===== src/rtl/mul_pkg.sv =====
// mul_pkg: shared types for the iterative RV32M multiplier.
// Op codes, FSM states and the default operand width.
package mul_pkg;

  localparam int XLEN = 32;

  typedef enum logic [1:0] {
    MUL    = 2'b00,
    MULH   = 2'b01,
    MULHSU = 2'b10,
    MULHU  = 2'b11
  } mul_op_e;

  typedef enum logic [1:0] {
    IDLE = 2'b00,
    CALC = 2'b01,
    FIX  = 2'b10,
    DONE = 2'b11
  } mul_state_e;

endpackage


===== src/rtl/mul_step.sv =====
// mul_step: one shift-add step, sum = acc + mcand * digit << (step*BPC).
// Ports: acc/mcand/digit/step in, sum out; purely combinational.
import mul_pkg::*;

module mul_step #(
  parameter int W   = XLEN,
  parameter int BPC = 1,
  parameter int CW  = 5
) (
  input  logic [2*W-1:0] acc,
  input  logic [W-1:0]   mcand,
  input  logic [BPC-1:0] digit,
  input  logic [CW-1:0]  step,
  output logic [2*W-1:0] sum
);

  logic [2*W-1:0] wide;

  always_comb begin
    wide = {{W{1'b0}}, mcand} << (BPC * int'(step));
    sum  = acc;
    for (int i = 0; i < BPC; i++) begin
      if (digit[i]) begin
        sum = sum + (wide << i);
      end
    end
  end

endmodule


===== src/rtl/seq_multiplier.sv =====
// seq_multiplier: multi-cycle MUL/MULH/MULHSU/MULHU, magnitude shift-add + sign fix.
// Ports: clk rst_n start abort op a b -> busy done result. Option: MUL_EARLY_EXIT_EN.
import mul_pkg::*;

module seq_multiplier #(
  parameter int XLEN           = mul_pkg::XLEN,
  parameter int BITS_PER_CYCLE = 1
) (
  input  logic            clk,
  input  logic            rst_n,
  input  logic            start,
  input  logic            abort,
  input  logic [1:0]      op,
  input  logic [XLEN-1:0] a,
  input  logic [XLEN-1:0] b,
  output logic            busy,
  output logic            done,
  output logic [XLEN-1:0] result
);

  localparam int N  = XLEN / BITS_PER_CYCLE;
  localparam int CW = (N > 1) ? $clog2(N) : 1;

  mul_state_e        state, state_n;
  mul_op_e           op_in, op_q;
  logic [CW-1:0]     cnt;
  logic [2*XLEN-1:0] acc, acc_step, acc_fix;
  logic [XLEN-1:0]   mcand, mplier;
  logic [XLEN-1:0]   a_mag, b_mag;
  logic              neg, sa, sb;
  logic              last, zero_op;

  assign op_in = mul_op_e'(op);
  // a is signed for all but MULHU, b only for MULH
  assign sa    = (op_in != MULHU) & a[XLEN-1];
  assign sb    = (op_in == MULH) & b[XLEN-1];
  // 0x80000000 negates to itself, read as unsigned
  assign a_mag = sa ? -a : a;
  assign b_mag = sb ? -b : b;
  assign last  = (cnt == CW'(N - 1));

`ifdef MUL_EARLY_EXIT_EN
  assign zero_op = (a == '0) | (b == '0);
`else
  assign zero_op = 1'b0;
`endif

  assign acc_fix = neg ? -acc : acc;
  assign busy    = (state != IDLE);
  assign done    = (state == DONE);

  mul_step #(
    .W   (XLEN),
    .BPC (BITS_PER_CYCLE),
    .CW  (CW)
  ) u_step (
    .acc   (acc),
    .mcand (mcand),
    .digit (mplier[BITS_PER_CYCLE-1:0]),
    .step  (cnt),
    .sum   (acc_step)
  );

  always_comb begin
    state_n = state;
    if (abort) begin
      state_n = IDLE;
    end else begin
      unique case (state)
        IDLE: if (start) state_n = zero_op ? DONE : CALC;
        CALC: if (last) state_n = FIX;
        FIX:  state_n = DONE;
        DONE: state_n = IDLE;
        default: state_n = IDLE;
      endcase
    end
  end

  always_ff @(posedge clk or negedge rst_n) begin
    if (!rst_n) begin
      state <= IDLE;
    end else begin
      state <= state_n;
    end
  end

  always_ff @(posedge clk or negedge rst_n) begin
    if (!rst_n) begin
      op_q   <= MUL;
      cnt    <= '0;
      acc    <= '0;
      mcand  <= '0;
      mplier <= '0;
      neg    <= 1'b0;
      result <= '0;
    end else if (!abort) begin
      unique case (state)
        IDLE: begin
          if (start) begin
            op_q   <= op_in;
            mcand  <= a_mag;
            mplier <= b_mag;
            neg    <= sa ^ sb;
            acc    <= '0;
            cnt    <= '0;
            if (zero_op) result <= '0;
          end
        end
        CALC: begin
          acc    <= acc_step;
          mplier <= mplier >> BITS_PER_CYCLE;
          cnt    <= cnt + CW'(1);
        end
        FIX: begin
          result <= (op_q == MUL) ? acc_fix[XLEN-1:0]
                                  : acc_fix[2*XLEN-1:XLEN];
        end
        default: ;
      endcase
    end
  end

endmodule


===== config.mk =====
export PLATFORM = asap7
export DESIGN_NAME = seq_multiplier
export DESIGN_NICKNAME = d
export VERILOG_FILES = /design/src/rtl/mul_pkg.sv /design/src/rtl/mul_step.sv /design/src/rtl/seq_multiplier.sv
export SDC_FILE = /design/constraint.sdc
export NUM_CORES = 1
export LEC_CHECK = 0
export BUFFER_PORTS_ARGS = -buffer_cell BUFx2_ASAP7_75t_R
export CAP_MARGIN = 20
export CORE_AREA = 1.2 1.2 28.9 29.1
export CORNER = TC
export DETAILED_ROUTE_END_ITERATION = 12
export DIE_AREA = 0 0 30.1 30.3
export GPL_ROUTABILITY_DRIVEN = 0
export GPL_TIMING_DRIVEN = 1
export PLACE_DENSITY_LB_ADDON = 0.12
export SLEW_MARGIN = 20
export SYNTH_ARGS = -nofsm -noshare
export SYNTH_HDL_FRONTEND = slang
export SYNTH_SLANG_ARGS = --single-unit

===== constraint.sdc =====
# times in ps, capacitances in fF
create_clock -name clk -period 840 [get_ports clk]
set_clock_uncertainty 5 [all_clocks]
set_input_delay 42 -clock clk [delete_from_list [all_inputs] [get_ports clk]]
set_output_delay 42 -clock clk [all_outputs]
set_load 2 [all_outputs]

==> impl_results.md <==
- Status: completed
- Sink Count: between 150 and 200
- Cell Area, Synth: between 200 and 300 sq um
- Vias in the first global route: 21330
- DRT M2 WL: between 3000 and 4000 um
- Leakage: between 200 and 300 nW
- Post-DP Area: ~300 sq um
- Synth area leader: DFFASRHQNx1
- Commonest non-fill, non-tap cell in the layout: AO21x1
- WS Path Type: register to register
- DR WL M4: between 700 and 800 um
- Most frequent cells in the layout: AO21x1 (246), BUFx2 (195), AND3x1 (185)
- PortBufs: just over 100
- Final net count: about 2700
- Final setup viols: 0
- Largest net degree at the start of global routing: between 70 and 80
- Core box area: 761.4 sq um
- Hold Fails Final Rpt: 0
- Post-synthesis cell type count: 41
- Clock Tree Root: BUFx8
- M3 routed WL: between 4000 and 5000 um
- Boundary Pins: ~100
- Clock Latency Late Sink: 92 ps
- Slew margin rel.: between 20% and 30%
- Final wirelength: between 8000 and 9000 um
- Global-route wire length before repair: 12880 um
- Cell count after synthesis: about 2400
- Final Slew Violations: 0
- Multi-input gate area: 206.3 sq um
- F_max: around 1.3 GHz
- Synth area leaders: DFFASRHQNx1 (22%), XNOR2x2 (8.8%), AO21x1 (7.5%), AND3x1 (5.6%), OA21x2 (5.5%)
- Detailed placement HPWL: between 6000 and 7000 um
- Max Cap Viol: 0
- Vias: about 25000
- Post-CTS Resized: 0
- Placed cell count: 2751
- Combinational Power Share: between 70 and 80%
- Pint: around 1.1 mW
- CTS HTree Levels: 4
- Main flop type after synthesis: DFFASRHQNx1
- Final min period: between 700 and 800 ps
- Fin Hold WS: 3.680 ps
- Ratio of cells with drive above 1 in the final layout: 39.81%
- Die Y-Extent: 30.30 um
- Post-route cell area: between 300 and 400 sq um
- Crit path DAT: ~840 ps
- Synth warn: 1
- Dpl ws: roughly 80 ps
- Avg WL per Cell: 3.104 um
- Yosys reg bits: 170
- Post-route insts no fill: about 2900
- CTS tree: built
- ANT cells: 0
- Clock Tree Buf Depth: 2
- Area occupied by registers: 64.44 sq um
- Number of post-CTS setup repair buffers: 0
- Layout area overhead: 9.942%
- Flop-to-flop setup slack: around 57 ps
- Total CTS buffers: 17
- DRC: 0
- TNS Setup: 0 ps
- Worst hold path type: primary input to async pin
- Total track usage: 11.42%
- Async set or reset register ratio after synthesis: between 90% and 100%
- Element type at the critical path end: register
- RSZ-0062 raised after global routing: false
- Synth top area share: 22.33%
- Setup crit start kind: register
- Die area: roughly 900 sq um
- Clock power frac: about 14%
- Initial Util: a little under two fifths
- Grt total ovfl: 0
- Measured slew at the worst slew-check pin: 234.0 ps
- Starting DRT DRC Count: a little over 700
- Net Sw Frac: 46.35%
- Routed Antenna Nets: 0
- Vias per cell: about 8.6
- Sequential share of power: between 10% and 20%
- CP Max Fanout: 24
- Worst-path clk slew: around 16 ps
- Final period utilization: approximately 93%
- Pwr Density: 6556 nW/um^2
- Rows: around 100
- Max IR drop VDD: ~2.5 mV
- Fillcell total: slightly below 4000
- First drt pass iteration count: 4
- Sequential element share of the synthesized area: between 20 and 25%
- Final WS setup: 57.48 ps
- Net Switching: slightly below 1 mW
- Mapped Avg Cell Area: 0.1228 sq um
- CP required: 896 ps
- Die width: ~30 um
-- kinds of logic after synthesis --
| group | count (synthesis) | synth area share [%] |
|---|---|---|
| AO/OA/AOI/OAI | 848 | 33.58 |
| XOR/XNOR | 204 | 11.34 |
| adder cells (fa/ha/maj) | 41 | 1.864 |
| buffers and inverters | 306 | 6.188 |
| flip-flops | 170 | 22.33 |
| other | 1 | 0.01516 |
| AND/OR/NAND/NOR | 780 | 24.68 |
-- cell type report --
type	instances	area share (%)
Clock buffer	17	1.673
Timing Repair Buffer	217	5.206
Sequential cell	170	20.31
Tap cell	256	2.353
Clock inverter	15	0.9328
Multi-Input combinational cell	1873	65.00
Tie cell	170	2.343
Inverter	158	2.178
-- layer usage --
layer  vias to the layer above  GRT usage, %  share of wire, %
M6                           0             0                 0
M3                        1516         23.58                50
M4                         149         2.654               8.6
M2                       14190         26.89                39
M5                           0         2.260               2.4
M1                        8931             -                 -
M7                           -             0                 0
-- sequential cells by signal, indices dropped and copies added, names as in the netlist --
signal,flops
cnt,5
op_q,2
acc,64
state,2
result,32
mcand,32
mplier,32
neg,1
-- critical path, stage by stage, from the launching register on --
cell and delay [ps]:
DFFASRHQNx1 102, INVx1 93, AND2x2 70, AO22x1 48, OA33x2 56, AO222x2 55
XNOR2x2 39, AND4x1 28, AND3x1 19, AO32x1 30, OR3x1 38, AO222x2 50
AO21x1 31, XOR2x2 39, AND3x1 25, AO21x1 17
-- power groups by stage --
stage	Sequential (mW)	Clock (mW)	Combinational (mW)
detailed placement	0.332	0	1.44
finish	0.328	0.285	1.47
global route	0.331	0.297	1.51
CTS	0.327	0.289	1.45
global placement	0.331	0	1.44
floorplan	0.295	0	1.28
-- path summary, 6_finish.rpt --
| path | start | end | cells past startpoint |
|---|---|---|---|
| min in group clk | a[1] | mcand[1] | 5 |
| hold / removal | rst_n | mplier[5] | 4 |
| hold reg to reg | mplier[21] | mplier[21] | 1 |
| setup / recovery | cnt[0] | acc[53] | 15 |
| max in group asynchronous | rst_n | acc[13] | 4 |
| setup reg to reg | cnt[0] | acc[53] | 15 |
-- synthesized netlist by cell type (all sizes together) (62+ instances only) --
master	instances
OR3	115
XNOR2	159
BUF	148
INV	158
AND3	185
NAND2	105
AO21	246
AND2	156
OAI21	71
DFFASRHQN	170
AND4	62
AOI21	73
OA211	120
OA21	156
-- repair_timing --
item / in CTS / in global routing
hold buffers: 83 / 10
endpoints found under the setup margin: 0 / 0
endpoints found under the hold margin: 108 / 10
-- metrics by stage --
| stage | total power, mW | utilization [%] |
|---|---|---|
| floorplan | 1.577 | - |
| global placement | 1.767 | 39.70 |
| detailed placement | 1.771 | 39.70 |
| CTS | 2.064 | 41.58 |
| global route | 2.142 | 41.67 |
| finish | 2.080 | 41.67 |
(Power assumes the default switching activity.)
